### src/rtl/axis_pkg.sv
// ----------------------------------------------------------------------------
// axis_pkg
// Shared definitions for the AXI-Stream pipeline register:
//   - axis_reg_type_e : stage implementation selector (bypass / simple / skid)
//   - axis_*_offset   : bit offsets of each sideband field inside the packed
//                       per-stage word (DATA at bit 0, then KEEP, LAST, ID,
//                       DEST, USER; a field only takes space when enabled)
//   - axis_word_width : total width of the packed word
// ----------------------------------------------------------------------------
package axis_pkg;

    typedef enum int unsigned {
        AXIS_REG_BYPASS = 0,
        AXIS_REG_SIMPLE = 1,
        AXIS_REG_SKID   = 2
    } axis_reg_type_e;

    function automatic int unsigned axis_keep_offset(input int unsigned data_w);
        return data_w;
    endfunction

    function automatic int unsigned axis_last_offset(
        input int unsigned data_w,
        input int unsigned keep_en, input int unsigned keep_w
    );
        return axis_keep_offset(data_w) + ((keep_en != 0) ? keep_w : 32'd0);
    endfunction

    function automatic int unsigned axis_id_offset(
        input int unsigned data_w,
        input int unsigned keep_en, input int unsigned keep_w,
        input int unsigned last_en
    );
        return axis_last_offset(data_w, keep_en, keep_w) + ((last_en != 0) ? 32'd1 : 32'd0);
    endfunction

    function automatic int unsigned axis_dest_offset(
        input int unsigned data_w,
        input int unsigned keep_en, input int unsigned keep_w,
        input int unsigned last_en,
        input int unsigned id_en,   input int unsigned id_w
    );
        return axis_id_offset(data_w, keep_en, keep_w, last_en) + ((id_en != 0) ? id_w : 32'd0);
    endfunction

    function automatic int unsigned axis_user_offset(
        input int unsigned data_w,
        input int unsigned keep_en, input int unsigned keep_w,
        input int unsigned last_en,
        input int unsigned id_en,   input int unsigned id_w,
        input int unsigned dest_en, input int unsigned dest_w
    );
        return axis_dest_offset(data_w, keep_en, keep_w, last_en, id_en, id_w)
               + ((dest_en != 0) ? dest_w : 32'd0);
    endfunction

    function automatic int unsigned axis_word_width(
        input int unsigned data_w,
        input int unsigned keep_en, input int unsigned keep_w,
        input int unsigned last_en,
        input int unsigned id_en,   input int unsigned id_w,
        input int unsigned dest_en, input int unsigned dest_w,
        input int unsigned user_en, input int unsigned user_w
    );
        return axis_user_offset(data_w, keep_en, keep_w, last_en, id_en, id_w, dest_en, dest_w)
               + ((user_en != 0) ? user_w : 32'd0);
    endfunction

endpackage

### src/rtl/ifc_axis.sv
// ----------------------------------------------------------------------------
// ifc_axis
// AXI-Stream bundle carrying its own clock and reset.
//   clk, rst : interface ports, shared by both ends
//   tdata, tvalid, tready, tlast, tkeep, tid, tdest, tuser : stream fields
// Modports: slave (receives a stream), master (drives a stream).
// ----------------------------------------------------------------------------
interface ifc_axis #(
    parameter int DATA_WIDTH = 8,
    parameter int KEEP_WIDTH = (DATA_WIDTH + 7) / 8,
    parameter int ID_WIDTH   = 8,
    parameter int DEST_WIDTH = 8,
    parameter int USER_WIDTH = 1
) (
    input logic clk,
    input logic rst
);
    logic [DATA_WIDTH-1:0] tdata;
    logic                  tvalid;
    logic                  tready;
    logic                  tlast;
    logic [KEEP_WIDTH-1:0] tkeep;
    logic [ID_WIDTH-1:0]   tid;
    logic [DEST_WIDTH-1:0] tdest;
    logic [USER_WIDTH-1:0] tuser;

    modport slave (
        input  clk, rst, tdata, tvalid, tlast, tkeep, tid, tdest, tuser,
        output tready
    );

    modport master (
        input  clk, rst, tready,
        output tdata, tvalid, tlast, tkeep, tid, tdest, tuser
    );
endinterface

### src/rtl/axis_reg_stage.sv
// ----------------------------------------------------------------------------
// axis_reg_stage
// One pipeline stage operating on a packed word.
//   REG_TYPE = AXIS_REG_SIMPLE : single register, ready = m_ready | !valid
//   REG_TYPE = AXIS_REG_SKID   : primary + expansion register, ready is
//                                !exp_valid (no combinational ready path)
// Ports:
//   clk_i, rst_i            clock, asynchronous active-high reset
//   s_data_i/s_valid_i/s_ready_o  upstream handshake
//   m_data_o/m_valid_o/m_ready_i  downstream handshake
//   occ_o                   beats held (only with AXIS_PIPELINE_REG_STATS_EN)
// Valid flags are reset; data registers are not.
// ----------------------------------------------------------------------------
module axis_reg_stage
    import axis_pkg::*;
#(
    parameter int WIDTH    = 8,
    parameter int REG_TYPE = 2
) (
    input  logic             clk_i,
    input  logic             rst_i,
    input  logic [WIDTH-1:0] s_data_i,
    input  logic             s_valid_i,
    output logic             s_ready_o,
    output logic [WIDTH-1:0] m_data_o,
    output logic             m_valid_o,
    input  logic             m_ready_i
`ifdef AXIS_PIPELINE_REG_STATS_EN
    ,
    output logic [1:0]       occ_o
`endif
);

    if (REG_TYPE == int'(AXIS_REG_SIMPLE)) begin : g_simple
        logic             valid_q, valid_d;
        logic [WIDTH-1:0] data_q, data_d;

        assign s_ready_o = m_ready_i | ~valid_q;

        always_comb begin
            valid_d = valid_q;
            data_d  = data_q;
            if (s_ready_o) begin
                valid_d = s_valid_i;
                data_d  = s_data_i;
            end
        end

        always_ff @(posedge clk_i or posedge rst_i) begin
            if (rst_i) valid_q <= 1'b0;
            else       valid_q <= valid_d;
        end

        always_ff @(posedge clk_i) begin
            data_q <= data_d;
        end

        assign m_data_o  = data_q;
        assign m_valid_o = valid_q;
`ifdef AXIS_PIPELINE_REG_STATS_EN
        assign occ_o = {1'b0, valid_q};
`endif
    end else begin : g_skid
        logic             prim_valid_q, prim_valid_d;
        logic             exp_valid_q, exp_valid_d;
        logic [WIDTH-1:0] prim_q, prim_d;
        logic [WIDTH-1:0] exp_q, exp_d;

        assign s_ready_o = ~exp_valid_q;

        // Expansion always holds the older beat, so it is emitted first.
        always_comb begin
            prim_valid_d = prim_valid_q;
            prim_d       = prim_q;
            exp_valid_d  = exp_valid_q;
            exp_d        = exp_q;
            if (exp_valid_q) begin
                if (m_ready_i) exp_valid_d = 1'b0;
            end else if (prim_valid_q && !m_ready_i) begin
                if (s_valid_i) begin
                    exp_valid_d = 1'b1;
                    exp_d       = prim_q;
                    prim_d      = s_data_i;
                end
            end else begin
                prim_valid_d = s_valid_i;
                prim_d       = s_data_i;
            end
        end

        always_ff @(posedge clk_i or posedge rst_i) begin
            if (rst_i) begin
                prim_valid_q <= 1'b0;
                exp_valid_q  <= 1'b0;
            end else begin
                prim_valid_q <= prim_valid_d;
                exp_valid_q  <= exp_valid_d;
            end
        end

        always_ff @(posedge clk_i) begin
            prim_q <= prim_d;
            exp_q  <= exp_d;
        end

        assign m_valid_o = exp_valid_q | prim_valid_q;
        assign m_data_o  = exp_valid_q ? exp_q : prim_q;
`ifdef AXIS_PIPELINE_REG_STATS_EN
        assign occ_o = {1'b0, prim_valid_q} + {1'b0, exp_valid_q};
`endif
    end

endmodule

### src/rtl/axis_pipeline_reg.sv
// ----------------------------------------------------------------------------
// axis_pipeline_reg
// AXI-Stream pipeline register: LENGTH cascaded axis_reg_stage instances
// (REG_TYPE 1 = simple, 2 = skid) or a combinational bypass (REG_TYPE 0).
// Ports:
//   s_axis_ifc      upstream stream (clk/rst of the block are taken from it)
//   m_axis_ifc      downstream stream
//   stat_occupancy  beats currently held        (AXIS_PIPELINE_REG_STATS_EN)
//   stat_stall_cnt  saturating count of cycles with m_tvalid & !m_tready
//                                                (AXIS_PIPELINE_REG_STATS_EN)
// Disabled output fields are constant: tkeep all-ones, others zero.
// ----------------------------------------------------------------------------
module axis_pipeline_reg
    import axis_pkg::*;
#(
    parameter int DATA_WIDTH  = 8,
    parameter int KEEP_ENABLE = (DATA_WIDTH > 8),
    parameter int KEEP_WIDTH  = (DATA_WIDTH + 7) / 8,
    parameter int LAST_ENABLE = 0,
    parameter int ID_ENABLE   = 0,
    parameter int DEST_ENABLE = 0,
    parameter int USER_ENABLE = 0,
    parameter int ID_WIDTH    = 8,
    parameter int DEST_WIDTH  = 8,
    parameter int USER_WIDTH  = 1,
    parameter int REG_TYPE    = 2,
    parameter int LENGTH      = 2
) (
    ifc_axis.slave  s_axis_ifc,
    ifc_axis.master m_axis_ifc
`ifdef AXIS_PIPELINE_REG_STATS_EN
    ,
    output logic [$clog2(2*LENGTH+1)-1:0] stat_occupancy,
    output logic [31:0]                   stat_stall_cnt
`endif
);

    localparam int unsigned KEEP_OFF = axis_keep_offset(DATA_WIDTH);
    localparam int unsigned LAST_OFF = axis_last_offset(DATA_WIDTH, KEEP_ENABLE, KEEP_WIDTH);
    localparam int unsigned ID_OFF   = axis_id_offset(DATA_WIDTH, KEEP_ENABLE, KEEP_WIDTH,
                                                      LAST_ENABLE);
    localparam int unsigned DEST_OFF = axis_dest_offset(DATA_WIDTH, KEEP_ENABLE, KEEP_WIDTH,
                                                        LAST_ENABLE, ID_ENABLE, ID_WIDTH);
    localparam int unsigned USER_OFF = axis_user_offset(DATA_WIDTH, KEEP_ENABLE, KEEP_WIDTH,
                                                        LAST_ENABLE, ID_ENABLE, ID_WIDTH,
                                                        DEST_ENABLE, DEST_WIDTH);
    localparam int unsigned WORD_W   = axis_word_width(DATA_WIDTH, KEEP_ENABLE, KEEP_WIDTH,
                                                       LAST_ENABLE, ID_ENABLE, ID_WIDTH,
                                                       DEST_ENABLE, DEST_WIDTH,
                                                       USER_ENABLE, USER_WIDTH);

    logic clk;
    logic rst;
    assign clk = s_axis_ifc.clk;
    assign rst = s_axis_ifc.rst;

    logic [WORD_W-1:0] s_word;
    logic [WORD_W-1:0] m_word;

    // Fields are packed with shifts rather than part-selects so that the
    // offsets of disabled fields never produce out-of-range selects.
    always_comb begin
        s_word = WORD_W'(s_axis_ifc.tdata);
        if (KEEP_ENABLE != 0) s_word = s_word | (WORD_W'(s_axis_ifc.tkeep) << KEEP_OFF);
        if (LAST_ENABLE != 0) s_word = s_word | (WORD_W'(s_axis_ifc.tlast) << LAST_OFF);
        if (ID_ENABLE   != 0) s_word = s_word | (WORD_W'(s_axis_ifc.tid)   << ID_OFF);
        if (DEST_ENABLE != 0) s_word = s_word | (WORD_W'(s_axis_ifc.tdest) << DEST_OFF);
        if (USER_ENABLE != 0) s_word = s_word | (WORD_W'(s_axis_ifc.tuser) << USER_OFF);
    end

    assign m_axis_ifc.tdata = m_word[DATA_WIDTH-1:0];
    assign m_axis_ifc.tkeep = (KEEP_ENABLE != 0) ? KEEP_WIDTH'(m_word >> KEEP_OFF) : '1;
    assign m_axis_ifc.tlast = (LAST_ENABLE != 0) ? 1'(m_word >> LAST_OFF) : 1'b0;
    assign m_axis_ifc.tid   = (ID_ENABLE   != 0) ? ID_WIDTH'(m_word >> ID_OFF) : '0;
    assign m_axis_ifc.tdest = (DEST_ENABLE != 0) ? DEST_WIDTH'(m_word >> DEST_OFF) : '0;
    assign m_axis_ifc.tuser = (USER_ENABLE != 0) ? USER_WIDTH'(m_word >> USER_OFF) : '0;

`ifdef AXIS_PIPELINE_REG_STATS_EN
    localparam int OCC_W = $clog2(2*LENGTH+1);
    logic [OCC_W-1:0] occ_sum;
    logic [31:0]      stall_cnt_q, stall_cnt_d;
`endif

    if (REG_TYPE == int'(AXIS_REG_BYPASS)) begin : g_bypass
        assign m_word            = s_word;
        assign m_axis_ifc.tvalid = s_axis_ifc.tvalid;
        assign s_axis_ifc.tready = m_axis_ifc.tready;
`ifdef AXIS_PIPELINE_REG_STATS_EN
        assign occ_sum = '0;
`endif
    end else begin : g_chain
        logic [WORD_W-1:0] chain_data  [LENGTH+1];
        logic              chain_valid [LENGTH+1];
        logic              chain_ready [LENGTH+1];
`ifdef AXIS_PIPELINE_REG_STATS_EN
        logic [1:0]        stage_occ   [LENGTH];
`endif

        assign chain_data[0]       = s_word;
        assign chain_valid[0]      = s_axis_ifc.tvalid;
        assign s_axis_ifc.tready   = chain_ready[0];
        assign m_word              = chain_data[LENGTH];
        assign m_axis_ifc.tvalid   = chain_valid[LENGTH];
        assign chain_ready[LENGTH] = m_axis_ifc.tready;

        for (genvar i = 0; i < LENGTH; i++) begin : g_stage
            axis_reg_stage #(
                .WIDTH    (WORD_W),
                .REG_TYPE (REG_TYPE)
            ) u_stage (
                .clk_i     (clk),
                .rst_i     (rst),
                .s_data_i  (chain_data[i]),
                .s_valid_i (chain_valid[i]),
                .s_ready_o (chain_ready[i]),
                .m_data_o  (chain_data[i+1]),
                .m_valid_o (chain_valid[i+1]),
                .m_ready_i (chain_ready[i+1])
`ifdef AXIS_PIPELINE_REG_STATS_EN
                ,
                .occ_o     (stage_occ[i])
`endif
            );
        end

`ifdef AXIS_PIPELINE_REG_STATS_EN
        always_comb begin
            occ_sum = '0;
            for (int unsigned i = 0; i < LENGTH; i++) begin
                occ_sum = occ_sum + OCC_W'(stage_occ[i]);
            end
        end
`endif
    end

`ifdef AXIS_PIPELINE_REG_STATS_EN
    always_comb begin
        stall_cnt_d = stall_cnt_q;
        if (m_axis_ifc.tvalid && !m_axis_ifc.tready && (stall_cnt_q != '1)) begin
            stall_cnt_d = stall_cnt_q + 32'd1;
        end
    end

    always_ff @(posedge clk or posedge rst) begin
        if (rst) stall_cnt_q <= '0;
        else     stall_cnt_q <= stall_cnt_d;
    end

    assign stat_occupancy = occ_sum;
    assign stat_stall_cnt = stall_cnt_q;
`endif

endmodule

### src/flat_wrapper.sv
// flat-port wrapper written by rule: the top's interface ports become plain ports
module axis_pipeline_reg_flat import axis_pkg::*;
#(
    parameter int DATA_WIDTH  = 8,
    parameter int KEEP_ENABLE = (DATA_WIDTH > 8),
    parameter int KEEP_WIDTH  = (DATA_WIDTH + 7) / 8,
    parameter int LAST_ENABLE = 0,
    parameter int ID_ENABLE   = 0,
    parameter int DEST_ENABLE = 0,
    parameter int USER_ENABLE = 0,
    parameter int ID_WIDTH    = 8,
    parameter int DEST_WIDTH  = 8,
    parameter int USER_WIDTH  = 1,
    parameter int REG_TYPE    = 2,
    parameter int LENGTH      = 2
)
  (clk, rst, s_axis_ifc_tdata, s_axis_ifc_tvalid, s_axis_ifc_tlast, s_axis_ifc_tkeep, s_axis_ifc_tid, s_axis_ifc_tdest, s_axis_ifc_tuser, s_axis_ifc_tready, m_axis_ifc_tready, m_axis_ifc_tdata, m_axis_ifc_tvalid, m_axis_ifc_tlast, m_axis_ifc_tkeep, m_axis_ifc_tid, m_axis_ifc_tdest, m_axis_ifc_tuser);
  ifc_axis #(.DATA_WIDTH(DATA_WIDTH), .KEEP_WIDTH(KEEP_WIDTH), .ID_WIDTH(ID_WIDTH), .DEST_WIDTH(DEST_WIDTH), .USER_WIDTH(USER_WIDTH)) s_axis_ifc_i (.clk(clk), .rst(rst));
  ifc_axis #(.DATA_WIDTH(DATA_WIDTH), .KEEP_WIDTH(KEEP_WIDTH), .ID_WIDTH(ID_WIDTH), .DEST_WIDTH(DEST_WIDTH), .USER_WIDTH(USER_WIDTH)) m_axis_ifc_i (.clk(clk), .rst(rst));
  input wire logic clk;
  input wire logic rst;
  input wire logic [$bits(s_axis_ifc_i.tdata)-1:0] s_axis_ifc_tdata;
  input wire logic [$bits(s_axis_ifc_i.tvalid)-1:0] s_axis_ifc_tvalid;
  input wire logic [$bits(s_axis_ifc_i.tlast)-1:0] s_axis_ifc_tlast;
  input wire logic [$bits(s_axis_ifc_i.tkeep)-1:0] s_axis_ifc_tkeep;
  input wire logic [$bits(s_axis_ifc_i.tid)-1:0] s_axis_ifc_tid;
  input wire logic [$bits(s_axis_ifc_i.tdest)-1:0] s_axis_ifc_tdest;
  input wire logic [$bits(s_axis_ifc_i.tuser)-1:0] s_axis_ifc_tuser;
  output wire logic [$bits(s_axis_ifc_i.tready)-1:0] s_axis_ifc_tready;
  input wire logic [$bits(m_axis_ifc_i.tready)-1:0] m_axis_ifc_tready;
  output wire logic [$bits(m_axis_ifc_i.tdata)-1:0] m_axis_ifc_tdata;
  output wire logic [$bits(m_axis_ifc_i.tvalid)-1:0] m_axis_ifc_tvalid;
  output wire logic [$bits(m_axis_ifc_i.tlast)-1:0] m_axis_ifc_tlast;
  output wire logic [$bits(m_axis_ifc_i.tkeep)-1:0] m_axis_ifc_tkeep;
  output wire logic [$bits(m_axis_ifc_i.tid)-1:0] m_axis_ifc_tid;
  output wire logic [$bits(m_axis_ifc_i.tdest)-1:0] m_axis_ifc_tdest;
  output wire logic [$bits(m_axis_ifc_i.tuser)-1:0] m_axis_ifc_tuser;
  assign s_axis_ifc_i.tdata = s_axis_ifc_tdata;
  assign s_axis_ifc_i.tvalid = s_axis_ifc_tvalid;
  assign s_axis_ifc_i.tlast = s_axis_ifc_tlast;
  assign s_axis_ifc_i.tkeep = s_axis_ifc_tkeep;
  assign s_axis_ifc_i.tid = s_axis_ifc_tid;
  assign s_axis_ifc_i.tdest = s_axis_ifc_tdest;
  assign s_axis_ifc_i.tuser = s_axis_ifc_tuser;
  assign s_axis_ifc_tready = s_axis_ifc_i.tready;
  assign m_axis_ifc_i.tready = m_axis_ifc_tready;
  assign m_axis_ifc_tdata = m_axis_ifc_i.tdata;
  assign m_axis_ifc_tvalid = m_axis_ifc_i.tvalid;
  assign m_axis_ifc_tlast = m_axis_ifc_i.tlast;
  assign m_axis_ifc_tkeep = m_axis_ifc_i.tkeep;
  assign m_axis_ifc_tid = m_axis_ifc_i.tid;
  assign m_axis_ifc_tdest = m_axis_ifc_i.tdest;
  assign m_axis_ifc_tuser = m_axis_ifc_i.tuser;
  axis_pipeline_reg #(.DATA_WIDTH(DATA_WIDTH), .KEEP_ENABLE(KEEP_ENABLE), .KEEP_WIDTH(KEEP_WIDTH), .LAST_ENABLE(LAST_ENABLE), .ID_ENABLE(ID_ENABLE), .DEST_ENABLE(DEST_ENABLE), .USER_ENABLE(USER_ENABLE), .ID_WIDTH(ID_WIDTH), .DEST_WIDTH(DEST_WIDTH), .USER_WIDTH(USER_WIDTH), .REG_TYPE(REG_TYPE), .LENGTH(LENGTH)) u_core (.s_axis_ifc(s_axis_ifc_i), .m_axis_ifc(m_axis_ifc_i));
endmodule
### config.mk
export PLATFORM = asap7
export DESIGN_NAME = axis_pipeline_reg_flat
export DESIGN_NICKNAME = d
export VERILOG_FILES = /design/src/rtl/axis_pkg.sv /design/src/rtl/ifc_axis.sv /design/src/rtl/axis_reg_stage.sv /design/src/rtl/axis_pipeline_reg.sv /design/src/flat_wrapper.sv
export SDC_FILE = /design/constraint.sdc
export NUM_CORES = 1
export LEC_CHECK = 0
export BUFFER_PORTS_ARGS = -buffer_cell BUFx2_ASAP7_75t_R
export CORE_UTILIZATION = 56
export CORNER = TC
export CTS_BUF_LIST = BUFx4_ASAP7_75t_R BUFx8_ASAP7_75t_R BUFx16f_ASAP7_75t_R
export DETAILED_ROUTE_END_ITERATION = 10
export GPL_ROUTABILITY_DRIVEN = 0
export PLACE_DENSITY = 0.92
export SKIP_LAST_GASP = 1
export SLEW_MARGIN = 10
export SYNTH_ARGS = -nofsm -noshare
export SYNTH_HDL_FRONTEND = slang
export SYNTH_HIERARCHICAL = 1
export SYNTH_MINIMUM_KEEP_SIZE = 0
export SYNTH_SLANG_ARGS = --single-unit
### constraint.sdc
# times in ps, capacitances in fF
create_clock -name clk -period 490 [get_ports clk]
set_input_delay 49 -clock clk [delete_from_list [all_inputs] [get_ports clk]]
set_output_delay 49 -clock clk [all_outputs]
set_load 1 [all_outputs]
==> results.sh, run 1 <==
export IMPL_outcome="finished clean"
export IMPL_core_area_um2=43.39
export IMPL_worst_r2r_cell_count=5
export IMPL_finalPower_uw=403.6
export IMPL_yosys_warnings=35
export IMPL_critical_path_max_fanout=23
export IMPL_drc=0
export IMPL_clock_sinks=36
export IMPL_dp_hpwl_um=264.5
export IMPL_tritoncts="done"
export IMPL_synth_seq_cells=36
export IMPL_syn_cell_area_um2=25.56
export IMPL_start_kind="flop"
export IMPL_layout_common_cells="AOI21x1 (32), DFFHQNx1 (32), BUFx2 (22), TIELOx1 (18), AND2x2 (18)"
export IMPL_dp_slack_ps=219.1
export IMPL_fillCellCount=237
export IMPL_max_freq_mhz=3530
export IMPL_synth_top_area_frac=0.3651
export IMPL_routed_wl_um=366
export IMPL_period_share=0.5781
export IMPL_slew_headroom=0.7345
export IMPL_cts_resized=0
export IMPL_worstSetupEndpointType="output pin"
export IMPL_regToRegSetupSlack_ps=210
export IMPL_holdWs_ps=8.714
export IMPL_cts_buffers=5
export IMPL_synth_top_cell_by_area="DFFHQNx1"
export IMPL_pin_count=60
export IMPL_clk_transition_reported_paths_ps=21
export IMPL_route_m3_wl_um=169
export IMPL_drive_gt1_frac=0.2810
export IMPL_synth_cell_types=20
export IMPL_rows=24
export IMPL_antennaDiodeCount=0
export IMPL_avgViaCountPerCell=6.016
export IMPL_initial_core_util=0.5891
export IMPL_m4_length_um=43
export IMPL_fin_crit_ps=283.3
export IMPL_place_area_um2=26.83
export IMPL_worst_pin_slew_ps=84.97
export IMPL_m2_length_um=137
export IMPL_clock_latency_ps=55
export IMPL_grt_pass1_vias=1428
export IMPL_grt_first_pass_wirelength_um=609
export IMPL_drv_cap=0
export IMPL_wl_per_cell_um=1.419
export IMPL_die_area_um2=76.65
export IMPL_p_per_area_nw_per_um2=14540
export IMPL_drtIter0Drc=22
export IMPL_fin_nets=241
export IMPL_detail_route_antenna_nets=0
export IMPL_grt_ovfl_total=0
export IMPL_ctsLongestPathBuffers=2
export IMPL_area_growth_pct=8.613
export IMPL_synth_area_leaders="DFFHQNx1 (37%), AOI21x1 (15%), AND5x1 (7.3%)"
export IMPL_drt_first_pass_iters=2
export IMPL_die_height_um=8.755
export IMPL_finalInstanceArea_um2=27.76
export IMPL_syn_instance_count=191
export IMPL_finalHoldViolCount=0
export IMPL_multiInputGateArea_um2=11.40
export IMPL_critical_path_class="flop to output pin"
export IMPL_rsz0062_at_grt="false"
export IMPL_track_usage=0.06281
export IMPL_peakVddDrop_mv=2.792
export IMPL_syn_avg_cell_area_um2=0.1338
export IMPL_die_x_um=8.755
export IMPL_io_buffers=21
export IMPL_setup_violations=0
export IMPL_root_buffer="BUFx4"
export IMPL_setup_tns_ps=0
export IMPL_worst_slack_ps=206.7
export IMPL_grt_start_max_net_pins=24
export IMPL_crit_required_ps=441
export IMPL_crit_arrival_ps=234
export IMPL_cts_max_level=2
export IMPL_reg2reg_to="u_core/g_chain.g_stage[1].u_stage/g_skid.prim_q[3]"
export IMPL_slew_violations=0
export IMPL_hp_class="primary input to async pin"
export IMPL_regArea_um2=10.85
export IMPL_p_leak_uw=0.01958
export IMPL_num_vias=1552
export IMPL_synth_seq_area_share=0.4244
export IMPL_fin_skew_ps=2.777
export IMPL_cts_setup_buffers=0
metal layers:
layer	global-route usage	vias up	part of all wire
M1	-	651	-
M2	0.1291	789	0.37
M3	0.1136	86	0.46
M4	0.04343	26	0.12
M5	0.02413	0	0.041
M6	0	0	0
M7	0	-	0
power breakdown:
group | total [uW] | internal, uW | leakage, uW | switching, uW
clock | 59.3 | 32.0 | 0.00107 | 27.2
combinational | 154 | 76.0 | 0.0105 | 78.3
sequential | 190 | 155 | 0.00801 | 34.6
total | 404 | 263 | 0.0196 | 140
Yosys cell counts:
cell / number
AOI21x1: 32
DFFHQNx1: 32
BUFx2: 23
AND2x2: 18
AND5x1: 16
AO21x1: 16
NOR2x1: 16
INVx1: 8
AO21x2: 4
BUFx6f: 4
DFFASRHQNx1: 4
TIEHIx1: 3
BUFx3: 2
BUFx4f: 2
INVx2: 2
NAND2x1: 2
OA21x2: 2
OA31x2: 2
OR4x1: 2
TIELOx1: 1
worst max-delay path by stage:
stage	cells after the start	to	slack, ps	from
after floorplan	7	u_core/g_chain.g_stage[1].u_stage/g_skid.prim_q[3]	229	flop
after global placement	4	u_core/g_chain.g_stage[1].u_stage/g_skid.prim_q[3]	219	flop
after detailed placement	4	u_core/g_chain.g_stage[1].u_stage/g_skid.prim_q[3]	219	flop
after CTS	4	m_axis_ifc_tdata[6]	209	flop
after global routing	4	m_axis_ifc_tdata[7]	198	flop
final	4	m_axis_ifc_tdata[6]	207	flop
critical path, cell delays in order (launching register included):
cell and delay (ps):
DFFASRHQNx1 57, BUFx3 37, INVx2 41, AOI21x1 17
BUFx2 23
logic make-up (layout without fill, tap and decap cells):
group | Yosys count | in the layout | share of synthesized area
simple gates | 54 | 54 | 0.2042
compound gates | 56 | 56 | 0.2419
buf+inv | 41 | 41 | 0.1226
flops | 36 | 36 | 0.4244
other cells | 4 | 23 | 0.006845
repair_timing:
action	CTS	global route
hold endpoints to repair	4	0
setup endpoints to repair	0	0
hold buffers	1	0
stage by stage:
step	instances	utilization
floorplan	210	-
global placement	250	0.6183
detailed placement	250	0.6183
CTS	258	0.6398
global route	258	0.6398
finish	258	0.6398
registers in the layout, indices dropped and copies added, names as in the netlist:
name	cells
u_core/g_chain.g_stage.u_stage/g_skid.exp_q	16
u_core/g_chain.g_stage.u_stage/g_skid.exp_valid_q	2
u_core/g_chain.g_stage.u_stage/g_skid.prim_q	16
u_core/g_chain.g_stage.u_stage/g_skid.prim_valid_q	2
cell type report:
type | instances | share of cell area
Multi-Input combinational cell | 110 | 0.4107
Timing Repair Buffer | 24 | 0.06408
Tie cell | 23 | 0.03624
Inverter | 10 | 0.01681
Clock buffer | 7 | 0.03099
Sequential cell | 36 | 0.3908
Tap cell | 48 | 0.05042
No activity file was read; power rests on OpenSTA's default activity.
==> run 2: changes to the inputs <==
ABC_AREA = 1   (was default)
CORE_UTILIZATION = 49   (was 56)
PLACE_DENSITY = 0.84   (was 0.92)
clock period = 250 ps   (was 490 ps; I/O delays follow)
==> results.sh, run 2 <==
export IMPL_critical_path_max_fanout=19
export IMPL_die_x_um=9.947
export IMPL_worst_pin_slew_ps=116.7
export IMPL_cts_buffers=5
export IMPL_grt_pass1_vias=1826
export IMPL_synth_top_area_frac=0.3015
export IMPL_fin_skew_ps=3.090
export IMPL_crit_required_ps=225
export IMPL_worst_r2r_cell_count=6
export IMPL_peakVddDrop_mv=5.268
export IMPL_grt_busiest_layer="M2"
export IMPL_track_usage=0.05523
export IMPL_synth_seq_cells=36
export IMPL_critical_path_class="flop to output pin"
export IMPL_root_buffer="BUFx4"
export IMPL_core_area_um2=61.73
export IMPL_drc=0
export IMPL_finalInstanceArea_um2=36.03
export IMPL_pin_count=60
export IMPL_final_common_cell="NAND2x1"
export IMPL_crit_arrival_ps=213
export IMPL_post_route_util=0.5836
export IMPL_synth_top_cell_by_area="DFFHQNx1"
export IMPL_detail_route_antenna_nets=0
export IMPL_p_per_area_nw_per_um2=26010
export IMPL_drt_first_pass_iters=2
export IMPL_cp_cell_sequence="BUFx6f -> NOR2x1 -> AO21x1 -> BUFx2"
export IMPL_worst_path_max_delay_cell="DFFASRHQNx1"
export IMPL_period_share=0.9512
export IMPL_multiInputGateArea_um2=15.78
export IMPL_avgViaCountPerCell=5.036
export IMPL_max_freq_mhz=4205
export IMPL_drive_gt1_frac=0.2159
export IMPL_syn_instance_count=253
export IMPL_wl_per_cell_um=1.092
export IMPL_slowest_delay_ps=65
export IMPL_finalHoldViolCount=0
export IMPL_clk_transition_reported_paths_ps=22
export IMPL_outcome="finished clean"
export IMPL_antennaDiodeCount=0
export IMPL_place_area_um2=33.71
export IMPL_fin_crit_ps=237.8
export IMPL_worstSetupEndpointType="output pin"
export IMPL_num_vias=1808
export IMPL_grt_start_max_net_pins=20
export IMPL_largestRegisters="u_core/g_chain.g_stage.u_stage/g_skid.exp_q x16, u_core/g_chain.g_stage.u_stage/g_skid.prim_q x16"
export IMPL_routed_wl_um=392
export IMPL_rows=29
export IMPL_initial_core_util=0.5014
export IMPL_start_kind="flop"
export IMPL_syn_cell_area_um2=30.95
export IMPL_fin_nets=331
export IMPL_cts_max_level=2
export IMPL_synth_top_flop_cell="DFFHQNx1"
export IMPL_yosys_warnings=35
export IMPL_setup_violations=0
export IMPL_hp_class="primary input to async pin"
export IMPL_slew_violations=0
export IMPL_synth_common_cells="NAND2x1 (46), INVx1 (42), DFFHQNx1 (32)"
export IMPL_ctsLongestPathBuffers=2
export IMPL_syn_avg_cell_area_um2=0.1223
export IMPL_drtIter0Drc=27
export IMPL_grt_ovfl_total=0
export IMPL_grtUsagem3=0.1086
export IMPL_die_area_um2=98.94
export IMPL_synth_area_leaders="DFFHQNx1 (30%), NAND3x1 (16%), NAND2x1 (13%)"
export IMPL_m4_usage=0.02357
export IMPL_p_leak_uw=0.02522
export IMPL_clock_sinks=36
export IMPL_regArea_um2=10.85
export IMPL_grt_first_pass_wirelength_um=730
export IMPL_slew_headroom=0.6355
export IMPL_synth_cell_types=17
export IMPL_m2_usage=0.1152
export IMPL_synth_seq_area_share=0.3504
export IMPL_tritoncts="done"
export IMPL_layout_common_cells="NAND2x1 (45), INVx1 (42), BUFx2 (38), DFFHQNx1 (32), NAND3x1 (30)"
export IMPL_fillCellCount=348
export IMPL_die_height_um=9.947
export IMPL_rsz0062_at_grt="false"
export IMPL_io_buffers=21
export IMPL_ys_async_sr_fraction=0.1111
export IMPL_drv_cap=0
export IMPL_clock_latency_ps=55
export IMPL_dp_hpwl_um=316
export IMPL_yosysMostFrequentCell="NAND2x1"
export IMPL_area_growth_pct=16.39
run 2: layout make-up:
| class | instances | area share |
|---|---|---|
| Clock buffer | 7 | 0.02388 |
| Multi-Input combinational cell | 142 | 0.4379 |
| Tie cell | 23 | 0.02792 |
| Inverter | 44 | 0.05747 |
| Timing Repair Buffer | 48 | 0.1028 |
| Clock inverter | 1 | 0.002023 |
| Sequential cell | 36 | 0.3011 |
| Tap cell | 58 | 0.04694 |
run 2: final timing paths:
path	slack, ps	endpoint
max in group asynchronous	233	async pin
hold reg to reg	51	u_core/g_chain.g_stage[1].u_stage/g_skid.exp_q[7]
setup reg to reg	18	u_core/g_chain.g_stage[0].u_stage/g_skid.exp_q[4]
setup / recovery	12	m_axis_ifc_tdata[6]
hold / removal	0.6	async pin
min in group clk	1	u_core/g_chain.g_stage[0].u_stage/g_skid.prim_q[6]
run 2: worst max-delay path: cells and delay by family, from the launching register on:
| family | cells | cell delay, ps |
|---|---|---|
| flops | 1 | 65 |
| buf+inv | 2 | 51 |
| simple gates | 1 | 16 |
| compound gates | 1 | 23 |
run 2: timing repair:
item                       in CTS  in global routing
setup buffers                   1                  0
hold endpoints to repair       13                  2
hold buffers                   15                  2
resized for setup               0                  3
setup endpoints to repair      18                  8
run 2: per-layer routing:
layer | wire length, um | vias to the layer above
M1 | - | 828
M2 | 147 | 888
M3 | 189 | 65
M4 | 35 | 27
M5 | 20 | 0
M6 | 0 | 0
M7 | 0 | -
run 2: cell families after synthesis:
kind of cell / after synthesis / share of synthesized area
other: 4 / 0.005652
DFF: 36 / 0.3504
buffers and inverters: 71 / 0.1361
AOI/OAI and AO/OA: 44 / 0.1488
and+or+nand+nor: 98 / 0.3589
run 2: power breakdown:
group | internal (uW) | total [uW] | switching, uW
logic | 170 | 476 | 306
clock network | 64.3 | 119 | 55.0
registers | 298 | 342 | 43.6
total | 533 | 937 | 404
run 2: through the flow:
| step | setup WS [ps] | TNS, ps | instances | hold slack [ps] | power [uW] |
|---|---|---|---|---|---|
| 3_5_place_dp | -6.661 | -44.27 | 333 | 28.45 | 818.7 |
| 2_1_floorplan | -35.16 | -481.2 | 272 | 8.965 | 765.6 |
| 3_3_place_gp | -2.079 | -10.95 | 333 | 28.11 | 811.0 |
| 4_1_cts | 0.1911 | 0 | 357 | 0.1795 | 940.2 |
| 5_1_grt | 5.350 | 0 | 359 | 0.1340 | 981.0 |
| 6_report | 12.20 | 0 | 359 | 0.6009 | 937.2 |
==> run 3: changes to the inputs <==
CTS_BUF_LIST = default   (was BUFx4_ASAP7_75t_R BUFx8_ASAP7_75t_R BUFx16f_ASAP7_75t_R)
SLEW_MARGIN = 20   (was 10)
==> results.sh, run 3 (same netlist as run 2, synthesis figures left out) <==
export IMPL_outcome="finished clean"
export IMPL_rows=29
export IMPL_critical_path_class="flop to output pin"
export IMPL_setup_violations=0
export IMPL_m2_length_um=145
export IMPL_multiInputGateArea_um2=15.78
export IMPL_finalPower_uw=911.3
export IMPL_cts_max_level=2
export IMPL_drtIter0Drc=30
export IMPL_die_height_um=9.947
export IMPL_io_buffers=21
export IMPL_highest_layer="M5"
export IMPL_crit_required_ps=225
export IMPL_drv_cap=0
export IMPL_crit_arrival_ps=214
export IMPL_m4_length_um=40
export IMPL_routed_wl_um=396
export IMPL_largestRegisters="u_core/g_chain.g_stage.u_stage/g_skid.exp_q x16, u_core/g_chain.g_stage.u_stage/g_skid.prim_q x16"
export IMPL_grt_start_max_net_pins=20
export IMPL_holdWs_ps=16.00
export IMPL_grt_ovfl_total=0
export IMPL_antennaDiodeCount=0
export IMPL_regArea_um2=10.85
export IMPL_die_area_um2=98.94
export IMPL_detail_route_antenna_nets=0
export IMPL_area_growth_pct=16.72
export IMPL_start_kind="flop"
export IMPL_root_buffer="BUFx2"
export IMPL_avgViaCountPerCell=5.055
export IMPL_fin_cells=364
export IMPL_fin_nets=336
export IMPL_drive_gt1_frac=0.2288
export IMPL_max_freq_mhz=4193
export IMPL_clk_transition_reported_paths_ps=34
export IMPL_track_usage=0.05516
export IMPL_period_share=0.9540
export IMPL_wl_per_cell_um=1.088
export IMPL_critical_path_max_fanout=19
export IMPL_slew_violations=0
export IMPL_grt_pass1_vias=1839
export IMPL_dp_slack_ps=-6.661
export IMPL_ctsLongestPathBuffers=2
export IMPL_clock_latency_ps=52
export IMPL_worst_pin_slew_ps=117.6
export IMPL_worst_slack_ps=11.49
export IMPL_dp_hpwl_um=316
export IMPL_fin_crit_ps=238.5
export IMPL_slew_headroom=0.6324
export IMPL_hp_class="primary input to flop"
export IMPL_finalHoldViolCount=0
export IMPL_p_per_area_nw_per_um2=25220
export IMPL_drt_first_pass_iters=2
export IMPL_layout_common_cells="BUFx2 (48), NAND2x1 (45), INVx1 (42), DFFHQNx1 (32), NAND3x1 (30)"
export IMPL_cts_buffers=5
export IMPL_initial_core_util=0.5014
export IMPL_p_leak_uw=0.02510
export IMPL_tritoncts="done"
export IMPL_fillCellCount=348
export IMPL_worstSetupEndpointType="output pin"
export IMPL_rsz0062_at_grt="false"
export IMPL_clock_sinks=36
export IMPL_core_area_um2=61.73
export IMPL_pin_count=60
export IMPL_final_common_cell="BUFx2"
export IMPL_route_m3_wl_um=195
export IMPL_die_x_um=9.947
export IMPL_grt_first_pass_wirelength_um=731
export IMPL_peakVddDrop_mv=4.973
export IMPL_num_vias=1840
export IMPL_place_inst=333
export IMPL_fin_skew_ps=4.890
export IMPL_drc=0
==> run 3: worst paths after layout <==
path	start	to	slack (ps)	depth (start not counted)
worst max-delay path	flop	m_axis_ifc_tdata[6]	11	4
worst min register to register	u_core/g_chain.g_stage[1].u_stage/g_skid.prim_q[7]	u_core/g_chain.g_stage[1].u_stage/g_skid.exp_q[7]	50	1
worst min-delay path	s_axis_ifc_tdata[3]	u_core/g_chain.g_stage[0].u_stage/g_skid.prim_q[3]	16	5
min in group asynchronous	rst	async pin	19	5
max in group asynchronous	rst	async pin	198	6
worst max register to register	flop	u_core/g_chain.g_stage[0].u_stage/g_skid.exp_q[4]	15	6
==> run 3: metrics by stage <==
stage                 util  cell area [um2]  TNS, ps
finish              0.5853            36.13        0
global route        0.5853            36.13        0
CTS                 0.5812            35.88        0
detailed placement  0.5461            33.71   -44.27
global placement    0.5461            33.71   -10.95
floorplan                -            32.11   -481.2
==> run 3: area by class of cell <==
cell class	count	share of cell area
Clock buffer	7	0.01655
Clock inverter	1	0.002018
Tap cell	58	0.04681
Timing Repair Buffer	53	0.1126
Sequential cell	36	0.3002
Tie cell	23	0.02785
Inverter	44	0.05730
Multi-Input combinational cell	142	0.4366
==> run 3: routing by layer <==
layer  track usage  up-vias
M1               -      838
M2          0.1141      902
M3          0.1095       77
M4         0.02936       23
M5         0.01639        0
M6               0        0
M7               0        -
==> run 3: repair_timing <==
item,CTS,global route
hold buffers,19,3
setup endpoints to repair,21,8
resized for setup,1,2
setup buffers,1,0
hold endpoints to repair,13,4
gates cloned,0,0
==> run 3: critical path: stages (launching register included) <==
cell and delay (ps):
DFFASRHQNx1 69, BUFx6f 32, NOR2x1 16, AO21x1 23, BUFx2 19
==> run 3: report_power, final <==
part           leakage (uW)  switching [uW]  internal (uW)  total [uW]
Combinational        0.0164             307            171         478
Clock              0.000691            55.7           36.5        92.2
Sequential          0.00801            43.6            297         341
